===== config.mk =====
export PLATFORM = ihp-sg13g2
export DESIGN_NAME = cp0_ctrl_flat
export DESIGN_NICKNAME = d
export VERILOG_FILES = /design/src/rtl/cpu_param.sv /design/src/rtl/cp0_ctrl_if.sv /design/src/rtl/cp0_timer.sv /design/src/rtl/cp0_ctrl.sv /design/src/flat_wrapper.sv
export SDC_FILE = /design/constraint.sdc
export NUM_CORES = 1
export LEC_CHECK = 0
export BUFFER_PORTS_ARGS = -buffer_cell sg13g2_buf_2
export CORE_MARGIN = 17
export CORE_UTILIZATION = 45
export CTS_BUF_LIST = sg13g2_buf_8
export DETAILED_ROUTE_END_ITERATION = 10
export PLACE_DENSITY = 0.78
export SETUP_SLACK_MARGIN = 0.15
export SLEW_MARGIN = 0
export SYNTH_ARGS = -nofsm -noshare
export SYNTH_HDL_FRONTEND = slang
export SYNTH_SLANG_ARGS = --single-unit

===== constraint.sdc =====
create_clock -name clk -period 1.1 [get_ports clk]
set_input_delay 0.22 -clock clk [delete_from_list [all_inputs] [get_ports clk]]
set_output_delay 0.22 -clock clk [all_outputs]
set_load 0.005 [all_outputs]

===== src/rtl/cpu_param.sv =====
// Shared CPU parameter package: CP0 register numbers, SR/Cause bit positions,
// ExcCode values and the EPC computation used on handler entry.
package cpu_param;

  // CP0 register numbers as seen by mtc0/mfc0
  typedef enum logic [4:0] {
    CP0_COUNT   = 5'd9,
    CP0_COMPARE = 5'd11,
    CP0_SR      = 5'd12,
    CP0_CAUSE   = 5'd13,
    CP0_EPC     = 5'd14,
    CP0_PRID    = 5'd15
  } cp0_reg_e;

  // ExcCode values written into Cause[6:2]
  typedef enum logic [4:0] {
    EXC_INT  = 5'd0,
    EXC_ADEL = 5'd4,
    EXC_ADES = 5'd5,
    EXC_RI   = 5'd10,
    EXC_OV   = 5'd12
  } exc_code_e;

  // Bit positions inside SR and Cause
  localparam int SR_IE       = 0;
  localparam int SR_EXL      = 1;
  localparam int IM_LO       = 10;
  localparam int CAUSE_BD    = 31;
  localparam int EXC_CODE_LO = 2;

  // Return address for the handler: word-aligned PC, backed up one
  // instruction when the faulting instruction sits in a delay slot so that
  // eret re-executes the branch. Wraps modulo 2^32.
  function automatic logic [31:0] epc_calc(input logic [31:0] pc, input logic bd);
    return (pc & 32'hFFFF_FFFC) - (bd ? 32'd4 : 32'd0);
  endfunction

endpackage


===== src/rtl/cp0_ctrl_if.sv =====
// M-stage <-> CP0 bus: exception/interrupt requests, mtc0/mfc0 access, eret,
// and the handler-entry request / EPC returned to the PC logic.
interface cp0_ctrl_if #(
  parameter int NUM_HWINT = 6
);
  logic [31:0]          pc_m;
  logic                 bd_m;
  logic                 exc_valid;
  logic [4:0]           exc_code;
  logic [NUM_HWINT-1:0] hwint;
  logic                 we;
  logic [4:0]           addr;
  logic [31:0]          wdata;
  logic                 eret;
  logic [31:0]          rdata;
  logic                 exc_req;
  logic [31:0]          epc_out;

  // Pipeline side
  modport master (
    output pc_m, bd_m, exc_valid, exc_code, hwint, we, addr, wdata, eret,
    input  rdata, exc_req, epc_out
  );

  // Coprocessor side
  modport slave (
    input  pc_m, bd_m, exc_valid, exc_code, hwint, we, addr, wdata, eret,
    output rdata, exc_req, epc_out
  );
endinterface


===== src/rtl/cp0_timer.sv =====
// Count/Compare timer for CP0. Only present when CP0_TIMER_EN is defined.
// tip is asserted combinationally the cycle Count equals Compare and is then
// held sticky until Compare is rewritten.
`ifdef CP0_TIMER_EN
module cp0_timer (
  input  logic        clk,
  input  logic        reset,
  input  logic        i_we_count,
  input  logic        i_we_compare,
  input  logic [31:0] i_wdata,
  output logic [31:0] o_count,
  output logic [31:0] o_compare,
  output logic        o_tip
);
  logic [31:0] r_count;
  logic [31:0] r_compare;
  logic        r_tip;
  logic        w_match;

  assign w_match   = (r_count == r_compare);
  assign o_count   = r_count;
  assign o_compare = r_compare;
  assign o_tip     = r_tip | w_match;

  // Free-running counter; an mtc0 load replaces that cycle's increment
  always_ff @(posedge clk or negedge reset) begin
    if (!reset) begin
      r_count <= 32'd0;
    end else if (i_we_count) begin
      r_count <= i_wdata;
    end else begin
      r_count <= r_count + 32'd1;
    end
  end

  // Compare register and sticky match flag; writing Compare acknowledges it
  always_ff @(posedge clk or negedge reset) begin
    if (!reset) begin
      r_compare <= 32'hFFFF_FFFF;
      r_tip     <= 1'b0;
    end else if (i_we_compare) begin
      r_compare <= i_wdata;
      r_tip     <= 1'b0;
    end else if (w_match) begin
      r_tip     <= 1'b1;
    end
  end
endmodule
`endif


===== src/rtl/cp0_ctrl.sv =====
// Coprocessor 0: SR, Cause, EPC, PRId; interrupt/exception arbitration.
// Optional Count/Compare timer enabled by defining CP0_TIMER_EN.
module cp0_ctrl
  import cpu_param::*;
#(
  parameter int          NUM_HWINT = 6,
  parameter logic [31:0] PRID_VAL  = 32'h1817_1906,
  parameter logic [31:0] EPC_RESET = 32'h0000_0000
) (
  input logic        clk,
  input logic        reset,
  cp0_ctrl_if.slave  bus
);
  logic [NUM_HWINT-1:0] r_im;
  logic                 r_exl;
  logic                 r_ie;
  logic                 r_bd;
  logic [NUM_HWINT-1:0] r_ip;
  logic [4:0]           r_exc_code;
  logic [31:0]          r_epc;

  logic [NUM_HWINT-1:0] w_hw;
  logic                 w_int_req;
  logic                 w_exc_take;
  logic                 w_exc_req;
  logic                 w_we_sr;
  logic                 w_we_epc;
  logic [31:0]          w_sr;
  logic [31:0]          w_cause;

`ifdef CP0_TIMER_EN
  logic [31:0] w_count;
  logic [31:0] w_compare;
  logic        w_tip;

  // A flushed mtc0 must not touch the timer either
  cp0_timer u_timer (
    .clk          (clk),
    .reset        (reset),
    .i_we_count   (bus.we & ~w_exc_req & (bus.addr == CP0_COUNT)),
    .i_we_compare (bus.we & ~w_exc_req & (bus.addr == CP0_COMPARE)),
    .i_wdata      (bus.wdata),
    .o_count      (w_count),
    .o_compare    (w_compare),
    .o_tip        (w_tip)
  );

  // Timer interrupt shares the top implemented line, ahead of IM masking
  assign w_hw = bus.hwint | (NUM_HWINT'(w_tip) << (NUM_HWINT - 1));
`else
  assign w_hw = bus.hwint;
`endif

  assign w_int_req   = (|(w_hw & r_im)) & r_ie & ~r_exl;
  assign w_exc_take  = bus.exc_valid & ~r_exl;
  assign w_exc_req   = w_int_req | w_exc_take;
  // Gated by reset so a pending request drops as soon as reset asserts
  assign bus.exc_req = w_exc_req & reset;
  assign bus.epc_out = r_epc;

  // mtc0 only lands when the instruction is not being flushed
  assign w_we_sr  = bus.we & ~w_exc_req & (bus.addr == CP0_SR);
  assign w_we_epc = bus.we & ~w_exc_req & (bus.addr == CP0_EPC);

  // Assemble architectural SR and Cause views; unimplemented bits read 0
  always_comb begin
    w_sr                                = '0;
    w_sr[IM_LO +: NUM_HWINT]            = r_im;
    w_sr[SR_EXL]                        = r_exl;
    w_sr[SR_IE]                         = r_ie;
    w_cause                             = '0;
    w_cause[CAUSE_BD]                   = r_bd;
    w_cause[IM_LO +: NUM_HWINT]         = r_ip;
    w_cause[EXC_CODE_LO +: 5]           = r_exc_code;
  end

  // mfc0 read mux; same-cycle mtc0 is deliberately not forwarded
  always_comb begin
    bus.rdata = '0;
    case (bus.addr)
      CP0_SR:      bus.rdata = w_sr;
      CP0_CAUSE:   bus.rdata = w_cause;
      CP0_EPC:     bus.rdata = r_epc;
      CP0_PRID:    bus.rdata = PRID_VAL;
`ifdef CP0_TIMER_EN
      CP0_COUNT:   bus.rdata = w_count;
      CP0_COMPARE: bus.rdata = w_compare;
`endif
      default:     bus.rdata = '0;
    endcase
  end

  // Architectural state: handler entry beats eret/mtc0, which are flushed
  always_ff @(posedge clk or negedge reset) begin
    if (!reset) begin
      r_im       <= '0;
      r_exl      <= 1'b0;
      r_ie       <= 1'b0;
      r_bd       <= 1'b0;
      r_ip       <= '0;
      r_exc_code <= '0;
      r_epc      <= EPC_RESET;
    end else begin
      r_ip <= w_hw;
      if (w_exc_req) begin
        r_exl      <= 1'b1;
        r_bd       <= bus.bd_m;
        r_exc_code <= w_int_req ? EXC_INT : bus.exc_code;
        r_epc      <= epc_calc(bus.pc_m, bus.bd_m);
      end else begin
        if (w_we_sr) begin
          r_im  <= bus.wdata[IM_LO +: NUM_HWINT];
          r_ie  <= bus.wdata[SR_IE];
          r_exl <= bus.eret ? 1'b0 : bus.wdata[SR_EXL];
        end else if (bus.eret) begin
          r_exl <= 1'b0;
        end
        if (w_we_epc) begin
          r_epc <= bus.wdata;
        end
      end
    end
  end
endmodule

===== src/flat_wrapper.sv =====
// flat-port wrapper written by rule: the top's interface ports become plain ports
module cp0_ctrl_flat import cpu_param::*;
#(
  parameter int          NUM_HWINT = 6,
  parameter logic [31:0] PRID_VAL  = 32'h1817_1906,
  parameter logic [31:0] EPC_RESET = 32'h0000_0000
)
  (clk, reset, bus_pc_m, bus_bd_m, bus_exc_valid, bus_exc_code, bus_hwint, bus_we, bus_addr, bus_wdata, bus_eret, bus_rdata, bus_exc_req, bus_epc_out);
  cp0_ctrl_if #(.NUM_HWINT(NUM_HWINT)) bus_i ();
  input logic clk;
  input logic reset;
  input wire logic [$bits(bus_i.pc_m)-1:0] bus_pc_m;
  input wire logic [$bits(bus_i.bd_m)-1:0] bus_bd_m;
  input wire logic [$bits(bus_i.exc_valid)-1:0] bus_exc_valid;
  input wire logic [$bits(bus_i.exc_code)-1:0] bus_exc_code;
  input wire logic [$bits(bus_i.hwint)-1:0] bus_hwint;
  input wire logic [$bits(bus_i.we)-1:0] bus_we;
  input wire logic [$bits(bus_i.addr)-1:0] bus_addr;
  input wire logic [$bits(bus_i.wdata)-1:0] bus_wdata;
  input wire logic [$bits(bus_i.eret)-1:0] bus_eret;
  output wire logic [$bits(bus_i.rdata)-1:0] bus_rdata;
  output wire logic [$bits(bus_i.exc_req)-1:0] bus_exc_req;
  output wire logic [$bits(bus_i.epc_out)-1:0] bus_epc_out;
  assign bus_i.pc_m = bus_pc_m;
  assign bus_i.bd_m = bus_bd_m;
  assign bus_i.exc_valid = bus_exc_valid;
  assign bus_i.exc_code = bus_exc_code;
  assign bus_i.hwint = bus_hwint;
  assign bus_i.we = bus_we;
  assign bus_i.addr = bus_addr;
  assign bus_i.wdata = bus_wdata;
  assign bus_i.eret = bus_eret;
  assign bus_rdata = bus_i.rdata;
  assign bus_exc_req = bus_i.exc_req;
  assign bus_epc_out = bus_i.epc_out;
  cp0_ctrl #(.NUM_HWINT(NUM_HWINT), .PRID_VAL(PRID_VAL), .EPC_RESET(EPC_RESET)) u_core (.clk(clk), .reset(reset), .bus(bus_i));
endmodule

==> results.json, run 1 <==
{
  "cts_root_buf": "buf_8",
  "hpwl_um": 13620,
  "insertion_delay_ns": 0.18,
  "overflow": 0,
  "io_pins": 151,
  "hold_path.class": "in2reg",
  "postSynthCellCount": 356,
  "die_w_um": 147.4,
  "p_per_area_mw_per_mm2": 804.6,
  "layout_min_cycle_time_ns": 1.243,
  "wl_per_cell_um": 27.48,
  "critical_path.max_fanout": 4,
  "route.vias.total": 3561,
  "cp-start-kind": "input pin",
  "grtUsageTotal_pct": 10.22,
  "path_clk_slew_ns": 0.03,
  "final_common_cell": "buf_2",
  "tightest_slew_ns": 0.2500,
  "grt_first_pass_wirelength_um": 24540,
  "synth_flop_cell": "dfrbpq_1",
  "drc": 0,
  "ys_top_cells_by_area": "dfrbpq_1 44%, mux2_1 13%, o21ai_1 5.8%, xnor2_1 5.3%, nand2_1 4.1%",
  "finClkSkew_ns": 0.003761,
  "core.rowCount": 29,
  "drt-initial-drc-count": 229,
  "grt_start_max_net_pins": 9,
  "die-area_sq_mm": 0.02174,
  "syn-cell-area_sq_mm": 0.005792,
  "ys_types": 30,
  "ir_drop_v": 0.01074,
  "hold_slack_ns": 0.1398,
  "final_nets": 694,
  "cts_max_level": 3,
  "antenna_left": 0,
  "first_global_vias": 3515,
  "syn-num-nets": 442,
  "place.port_buffers": 148,
  "synth-seq-area-share_pct": 43.99,
  "setup_viol": 69,
  "layout_setup_ws_ns": -0.1433,
  "nWellTaps": 0,
  "die_h_um": 147.4,
  "cap_violations": 0,
  "place_inst": 581,
  "violations": "setup timing",
  "synth_top_area_cell": "dfrbpq_1",
  "crit_arrival_ns": 1.02,
  "routabilityCongestion": 0.6026,
  "final_cells": 610,
  "fmax_mhz": 804.3,
  "total_leakage_power_nw": 306.7,
  "slew_viol_final": 0,
  "netlist.area_leader.share_pct": 43.99,
  "hold_violations": 0,
  "cts_tree": "done",
  "hold_buffers": 0,
  "path_class": "in2out",
  "metal4_length_um": 832,
  "cts.sinks": 52,
  "routed-wl-metal3_um": 6378,
  "rsz0062_at_grt": "yes",
  "clk_path_buf_depth": 2,
  "numCtsBuffers": 9,
  "antenna-diode-count": 0,
  "antenna_found_initial": 0,
  "drive_gt1_share_pct": 39.34,
  "drt-metal2-wl_um": 9551,
  "end_kind": "primary output",
  "syn_to_final_growth_pct": 50.16,
  "fin_crit_sh_pct": 113.0,
  "slew_headroom_pct": 90.03,
  "ys_seq_elements": 52,
  "status": "finished with violations",
  "ys_warn_count": 1,
  "initial_utilization_pct": 46.84,
  "cp.required_ns": 0.88,
  "fanout_violations": 0,
  "via_per_inst": 5.838,
  "drt_first_pass_iters": 5,
  "final_cell_mix": "164 x buf_2, 69 x buf_1, 49 x dfrbpq_1, 43 x mux2_1, 37 x o21ai_1",
  "synth_area_per_cell_sq_um": 16.27,
  "core_area_sq_mm": 0.01237,
  "fill_cells": 552,
  "wirelength_um": 16760
}
[sequential cells by signal (all words and copies together), names as in the netlist]
name / count
u_core.bus.epc_out: 32
u_core.r_im: 6
u_core.r_ip: 6
u_core.r_exc_code: 5
u_core.r_bd: 1
u_core.r_exl: 1
u_core.r_ie: 1
[Yosys cell counts, drive strengths merged (9+ instances only)]
master and instances:
buf 24, nor2 30, a22oi 19, nor3 14, nand2 35, nor2b 9
nor4 10, and2 12, dfrbpq 52, mux2 43, inv 14, o21ai 37
xnor2 21
[path summary, 6_finish.rpt]
check                                                   from                                 end  slack (ns)  cells past startpoint
max                                              bus_addr[4]                        bus_rdata[7]       -0.14                      8
min                                             bus_hwint[5]            u_core.r_ip[5]$_DFF_PN0_        0.14                      1
max reg2reg                       u_core.r_im[1]$_DFFE_PN0P_          u_core.r_im[4]$_DFFE_PN0P_       -0.07                      6
min reg2reg                u_core.bus.epc_out[1]$_DFFE_PN0P_   u_core.bus.epc_out[1]$_DFFE_PN0P_        0.31                      2
max in group asynchronous                              reset  u_core.bus.epc_out[29]$_DFFE_PN0P_        0.36                      3
min in group asynchronous                              reset  u_core.bus.epc_out[14]$_DFFE_PN0P_        0.38                      2
[per-stage QoR]
step	setup WS (ns)	cell area, sq um	power, mW	TNS [ns]	util (%)
6_report	-0.1433	8696	6.997	-6.250	70.33
2_1_floorplan	-0.01308	5962	4.685	-0.07640	-
5_1_grt	-0.1977	8696	7.301	-9.633	70.33
3_3_place_gp	-0.2075	8041	5.681	-8.749	65.03
4_1_cts	-0.1175	8598	6.942	-3.720	69.54
3_5_place_dp	-0.2150	8041	5.762	-10.03	65.03
[routing by layer]
layer | track usage (%) | share of wire (%) | vias to the layer above
Metal5 | 0 | 0 | -
Metal4 | 0.3821 | 5.0 | 0
Metal3 | 14.01 | 38 | 143
Metal2 | 28.27 | 57 | 1632
Metal1 | - | - | 1786
[kinds of logic (layout without fill, tap and decap cells)]
logic type	after synthesis	count (layout)	share of synthesized area [%]
buffers and inverters	38	292	5.076
xor gates and xnor gates	25	25	6.266
muxes	43	43	13.47
and+or+nand+nor	131	131	19.86
DFF	52	52	43.99
AOI/OAI and AO/OA	67	67	11.33
[cell type report]
class / count / area [sq um] / share of cell area [%]
repair buffers: 265 / 2742 / 31.53
flip-flops and latches: 52 / 2553 / 29.36
clock inverters: 4 / 21.77 / 0.2504
clock buffers: 9 / 212.3 / 2.441
inverters: 14 / 79.83 / 0.9180
multi-input cells: 266 / 3088 / 35.51
[what timing repair did]
action,4_1_cts,5_1_grt
setup buffers,11,5
gates resized for setup,39,14
pin swaps,16,7
endpoints found under the setup margin,79,79
[worst max-delay path, stage by stage]
cell      delay [ns]
buf_8           0.05
nand3b_1        0.10
buf_4           0.10
buf_8           0.08
nor3_2          0.14
buf_2           0.14
and2_1          0.11
buf_2           0.08
[report_power, final]
part / switching, mW / internal, mW
sequential: 0.356 / 3.50
combinational: 0.893 / 1.15
clock: 0.476 / 0.614
total: 1.73 / 5.27
Power figures use the tool's default switching activity.
==> run 2: changes to the inputs <==
==> constraint.sdc (replaced) <==
create_clock -name clk -period 1.07 [get_ports clk]
set_input_delay 0.214 -clock clk [delete_from_list [all_inputs] [get_ports clk]]
set_output_delay 0.214 -clock clk [all_outputs]
set_load 0.005 [all_outputs]
==> run 2 against run 1 <==
Compared with the run above: largest power group unchanged; the flow still finishes with violations (setup timing); via count increased by 11%; cell area increased by 11%; flip-flop and latch count unchanged; global-route usage increased by 0.61 points; register-to-register slack got worse by 0.26 ns; critical endpoint is now u_core.r_exc_code[4]$_DFFE_PN0P_.
==> results.json, run 2 (synthesis gave the netlist of run 1 again) <==
{
  "status": "finished with violations",
  "violations": "setup timing",
  "fanout_violations": 0,
  "cp-start-kind": "flip-flop",
  "antenna_found_initial": 0,
  "path_clk_slew_ns": 0.03,
  "core.rowCount": 29,
  "dpl_cell_area_sq_mm": 0.008020,
  "cap_violations": 0,
  "wirelength_um": 19890,
  "hold_path.class": "in2reg",
  "ff_latch_area_sq_mm": 0.002553,
  "crit_arrival_ns": 1.45,
  "setup_viol": 75,
  "layout_setup_ws_ns": -0.3250,
  "path_class": "reg2reg",
  "cts.sinks": 52,
  "fin_crit_sh_pct": 130.4,
  "overflow": 0,
  "antenna_left": 0,
  "first_global_vias": 3701,
  "largest_register_ffs": 32,
  "crit_family": "buffers and inverters",
  "drive_gt1_share_pct": 45.51,
  "max_stage_delay_ns": 0.19,
  "die_h_um": 147.4,
  "nWellTaps": 0,
  "fill_cells": 466,
  "drt-initial-drc-count": 380,
  "cp_slowest_cell": "dfrbpq_2",
  "cp_cell_sequence": "a22oi_1 -> buf_1 -> buf_1 -> buf_1 -> buf_1 -> buf_1 -> nand3_1 -> a21oi_1 -> buf_2 -> a22oi_1 -> inv_1",
  "insertion_delay_ns": 0.18,
  "die_w_um": 147.4,
  "finClkSkew_ns": 0.003353,
  "final_cell_mix": "156 x buf_2, 76 x buf_1, 49 x buf_8, 49 x dfrbpq_1, 43 x mux2_1",
  "cts_max_level": 3,
  "routabilityCongestion": 0.5939,
  "hold_violations": 0,
  "hpwl_um": 13330,
  "total_leakage_power_nw": 278.4,
  "route.vias.total": 3940,
  "rsz0062_at_grt": "yes",
  "end_kind": "flip-flop",
  "numCtsBuffers": 9,
  "final_common_cell": "buf_2",
  "initial_utilization_pct": 46.84,
  "drt_first_pass_iters": 5,
  "fmax_mhz": 716.8,
  "layout_min_cycle_time_ns": 1.395,
  "die-area_sq_mm": 0.02174,
  "path_buf_inv": 7,
  "grt_first_pass_wirelength_um": 25950,
  "p_per_area_mw_per_mm2": 787.8,
  "multi_input_area_sq_mm": 0.003208,
  "cts_root_buf": "buf_8",
  "grt_start_max_net_pins": 9,
  "clk_path_buf_depth": 2,
  "core_area_sq_mm": 0.01237,
  "tightest_slew_ns": 0.2455,
  "syn_to_final_growth_pct": 66.73,
  "slew_headroom_pct": 90.21,
  "cp_common_cell": "buf_1",
  "wl_per_cell_um": 31.31,
  "place.port_buffers": 148,
  "io_pins": 151,
  "via_per_inst": 6.205,
  "cts_tree": "done",
  "antenna-diode-count": 0,
  "ir_drop_v": 0.008769,
  "grtUsageTotal_pct": 10.83,
  "final_cell_area_sq_mm": 0.009656,
  "cp.required_ns": 1.12,
  "final_core_util_pct": 78.09,
  "critical_path.max_fanout": 5,
  "slew_viol_final": 0,
  "drc": 0,
  "final_nets": 719
}
[run 2: cell count changes in the layout (fill, tap and decap cells not counted)]
cell,change
a21oi_1,-2
a21oi_2,+2
buf_1,+7
buf_16,+11
buf_2,-8
buf_8,+15
inv_1,+1
inv_2,-2
inv_8,+1
nand2_1,-27
nand2_2,+27
nor2_1,-3
nor2_2,+3
[run 2: report_power, final]
group	total (mW)	switching (mW)	internal, mW
Combinational	2.50	1.12	1.37
Sequential	3.98	0.380	3.60
Clock	1.13	0.496	0.631
Total	7.61	2.00	5.61
[run 2: stage by stage]
step | hold slack, ns | total power [mW] | cells | setup slack, ns | setup TNS, ns
2_1_floorplan | 0.2462 | 4.817 | 356 | -0.03708 | -0.5631
3_3_place_gp | 0.3036 | 5.817 | 586 | -0.2258 | -9.118
3_5_place_dp | 0.3124 | 5.891 | 586 | -0.2262 | -10.24
4_1_cts | 0.1223 | 7.144 | 625 | -0.1129 | -4.627
5_1_grt | 0.1081 | 7.937 | 635 | -0.3794 | -15.89
6_report | 0.1320 | 7.607 | 635 | -0.3250 | -10.71
[run 2: final cells by class]
cell class,instances,area share (%)
clock buffers,9,2.198
clock inverters,4,0.2255
inverters,14,0.9207
multi-input cells,266,33.22
flip-flops and latches,52,26.44
repair buffers,290,37.00
[run 2: what timing repair did]
| item | in CTS | in global routing |
|---|---|---|
| setup buffers | 26 | 10 |
| endpoints found under the hold margin | 0 | 0 |
| gates resized for setup | 70 | 77 |
| setup endpoints to repair | 79 | 79 |
| pin swaps | 24 | 44 |
| hold buffers | 0 | 0 |
| cloned | 0 | 0 |
[run 2: metal layers]
layer,GRT usage (%),part of all wire [%],wire (um),vias to the layer above
Metal1,-,-,-,1838
Metal2,30.27,56,11180,1868
Metal3,14.77,36,7173,227
Metal4,0.1910,7.5,1488,7
Metal5,0,0.21,41,-
[run 2: path summary, 6_finish.rpt]
| kind | start | endpoint | slack [ns] | cells after the start |
|---|---|---|---|---|
| min in group asynchronous | reset | u_core.bus.epc_out[4]$_DFFE_PN0P_ | 0.32 | 1 |
| min reg2reg | u_core.bus.epc_out[1]$_DFFE_PN0P_ | u_core.bus.epc_out[1]$_DFFE_PN0P_ | 0.33 | 2 |
| min | bus_hwint[2] | u_core.r_ip[2]$_DFF_PN0_ | 0.13 | 1 |
| max reg2reg | u_core.r_im[1]$_DFFE_PN0P_ | u_core.r_exc_code[4]$_DFFE_PN0P_ | -0.33 | 11 |
| max in group asynchronous | reset | u_core.r_im[5]$_DFFE_PN0P_ | 0.43 | 2 |
| max | u_core.r_im[1]$_DFFE_PN0P_ | u_core.r_exc_code[4]$_DFFE_PN0P_ | -0.33 | 11 |
==> run 3: changes to the inputs <==
--- a/config.mk
+++ b/config.mk
@@ -10,9 +10,10 @@
 export CORE_UTILIZATION = 45
 export CTS_BUF_LIST = sg13g2_buf_8
 export DETAILED_ROUTE_END_ITERATION = 10
-export PLACE_DENSITY = 0.78
+export PLACE_DENSITY = 0.77
 export SETUP_SLACK_MARGIN = 0.15
 export SLEW_MARGIN = 0
 export SYNTH_ARGS = -nofsm -noshare
 export SYNTH_HDL_FRONTEND = slang
+export SYNTH_HIERARCHICAL = 1
 export SYNTH_SLANG_ARGS = --single-unit
==> run 3 against run 2 <==
Compared with the run above: the flow still finishes with violations (setup timing); non-clock buffer count down 2; worst setup slack better by 0.16 ns; fmax up 13%; hold slack worse by 0.0029 ns; power up 0.24%; count of clock-buffer cells in the layout unchanged; critical path type is now reg2out.
==> results.json, run 3 <==
{
  "routabilityCongestion": 0.5926,
  "max_stage_delay_ns": 0.21,
  "ys_top_cells_by_count": "52 x dfrbpq_1, 45 x mux2_1, 33 x nand2_1, 33 x o21ai_1, 32 x nor2_1",
  "drc": 0,
  "slew_headroom_pct": 90.68,
  "fanout_violations": 0,
  "r2r_cells": 11,
  "layout_setup_ws_ns": -0.1634,
  "core.rowCount": 30,
  "r2r_start": "u_core/r_im[1]$_DFFE_PN0P_",
  "wl_per_cell_um": 28.43,
  "final_cell_area_sq_mm": 0.009624,
  "syn_to_final_growth_pct": 54.10,
  "setup_viol": 76,
  "path_clk_slew_ns": 0.03,
  "nWellTaps": 0,
  "cp_slowest_cell": "and4_1",
  "io_pins": 151,
  "min_path_cells": 1,
  "critical_path.max_fanout": 2,
  "worst_r2r_endpoint": "u_core/r_exc_code[3]$_DFFE_PN0P_",
  "largest_register_ffs": 32,
  "hold_violations": 0,
  "comb_power_share_pct": 32.9,
  "die_w_um": 151.8,
  "swShare_pct": 25.33,
  "status": "finished with violations",
  "grt_first_pass_wirelength_um": 26760,
  "tns_ns": -7.798,
  "whs_endpoint": "u_core/r_ip[5]$_DFF_PN0_",
  "ir_drop_v": 0.01698,
  "end_kind": "primary output",
  "ys_warn_count": 4,
  "grt_start_max_net_pins": 9,
  "reg2reg_setup_slack_ns": -0.16,
  "fmax_mhz": 810.8,
  "hold_slack_ns": 0.1291,
  "die-area_sq_mm": 0.02304,
  "antenna_left": 0,
  "p_int_mw": 5.694,
  "cp_cell_sequence": "a22oi_1 -> and4_1 -> or2_1 -> buf_8 -> nor2_2 -> buf_2",
  "clk_path_buf_depth": 2,
  "hpwl_um": 14070,
  "hold_path.class": "in2reg",
  "syn-num-nets": 465,
  "place_inst": 614,
  "hold_path.startpoint": "bus_hwint[5]",
  "violations": "setup timing",
  "postSynthCellCount": 379,
  "dpl_worst_slack_ns": -0.2312,
  "slew_viol_final": 0,
  "p_per_area_mw_per_mm2": 792.4,
  "tightest_slew_ns": 0.2337,
  "overflow": 0,
  "wirelength_um": 18510,
  "place.port_buffers": 148,
  "core_area_sq_mm": 0.01328,
  "ys_types": 32,
  "yosysMostFrequentCell": "dfrbpq_1",
  "die_h_um": 151.8,
  "ys_seq_elements": 52,
  "p_sw_mw": 1.932,
  "numCtsBuffers": 9,
  "finalPower_mw": 7.626,
  "layout_min_cycle_time_ns": 1.233,
  "fin_crit_sh_pct": 115.3,
  "final_core_util_pct": 72.46,
  "via_per_inst": 5.751,
  "route.vias.total": 3744,
  "final_cells": 651,
  "crit_arrival_ns": 1.02,
  "cts.sinks": 52,
  "synth_flop_cell": "dfrbpq_1",
  "grtUsageTotal_pct": 10.31,
  "drt-initial-drc-count": 269,
  "cap_violations": 0,
  "antenna_found_initial": 0,
  "drt_first_pass_iters": 5,
  "cts_max_level": 3,
  "first_global_vias": 3699,
  "antenna-diode-count": 0,
  "insertion_delay_ns": 0.18,
  "ys_top_cells_by_area": "dfrbpq_1 41%, mux2_1 13%, o21ai_1 4.8%, xnor2_1 4.6%, nor4_2 4.5%",
  "syn-cell-area_sq_mm": 0.006245,
  "synth-seq-area-share_pct": 40.79,
  "rsz0062_at_grt": "yes",
  "cp.required_ns": 0.86,
  "synth_area_per_cell_sq_um": 16.48,
  "synth_top_area_cell": "dfrbpq_1",
  "cp-start-kind": "flip-flop",
  "clockPowerShare_pct": 14.9,
  "final_common_cell": "buf_2",
  "netlist.area_leader.share_pct": 40.79,
  "drive_gt1_share_pct": 42.24,
  "initial_utilization_pct": 47.02,
  "cts_root_buf": "buf_8",
  "cts_tree": "done",
  "finClkSkew_ns": 0.003413,
  "path_class": "reg2out",
  "total_leakage_power_nw": 320.4,
  "final_cell_mix": "160 x buf_2, 83 x buf_1, 52 x dfrbpq_1, 45 x mux2_1, 35 x buf_8",
  "final_nets": 735,
  "power_frac_seq_pct": 52.2,
  "dpl_cell_area_sq_mm": 0.008366
}
==> run 3: worst max-delay path by stage <==
stage / cells past startpoint / slack, ns / start / endpoint
6_report: 6 / -0.16 / u_core/r_im[1]$_DFFE_PN0P_ / bus_exc_req
5_1_grt: 8 / -0.25 / bus_addr[4] / bus_rdata[30]
4_1_cts: 6 / -0.12 / u_core/r_im[1]$_DFFE_PN0P_ / bus_exc_req
3_5_place_dp: 7 / -0.23 / bus_pc_m[10] / u_core/bus.epc_out[27]$_DFFE_PN0P_
3_3_place_gp: 8 / -0.20 / bus_addr[4] / bus_rdata[30]
2_1_floorplan: 6 / -0.03 / bus_pc_m[10] / u_core/bus.epc_out[24]$_DFFE_PN0P_
==> run 3: kinds of logic after synthesis <==
logic type | Yosys count | share of synthesized area (%)
mux | 45 | 13.08
buf+inv | 47 | 6.973
simple gates | 147 | 23.36
flops | 52 | 40.79
xor+xnor | 24 | 5.579
compound gates | 64 | 10.22
==> run 3: area by class of cell <==
class / instances / area [sq um]
timing repair buffer: 288 / 3282
clock inverter: 4 / 21.77
multi-input combinational: 280 / 3447
fill: 588 / 3658
inverter: 18 / 112.5
clock buffer: 9 / 212.3
sequential: 52 / 2547
==> run 3: power by group through the flow <==
| stage | combinational (mW) | clock, mW | sequential, mW |
|---|---|---|---|
| after floorplan | 1.15 | 0 | 3.88 |
| after global placement | 1.94 | 0 | 3.96 |
| after detailed placement | 2.00 | 0 | 3.99 |
| after CTS | 2.18 | 1.15 | 3.97 |
| after global routing | 2.72 | 1.23 | 4.05 |
| final | 2.51 | 1.14 | 3.98 |
==> run 3: layer usage <==
metal / vias to the layer above / wire [um] / global-route usage [%]
Metal1: 1919 / - / -
Metal2: 1692 / 10120 / 27.18
Metal3: 131 / 7659 / 15.25
Metal4: 2 / 723 / 0.3142
Metal5: - / 7 / 0
==> run 3: repair_timing <==
action / in CTS / in global routing
pin swaps: 29 / 16
setup endpoints to repair: 79 / 79
cloned: 0 / 0
hold buffers: 0 / 0
resized for setup: 72 / 40
setup buffers: 16 / 8
==> run 3: critical path, delay by kind of cell, from the launching register on <==
family / cells / cell delay [ns]
and+or+nand+nor: 3 / 0.37
DFF: 1 / 0.18
buffers and inverters: 2 / 0.17
AOI/OAI and AO/OA: 1 / 0.12
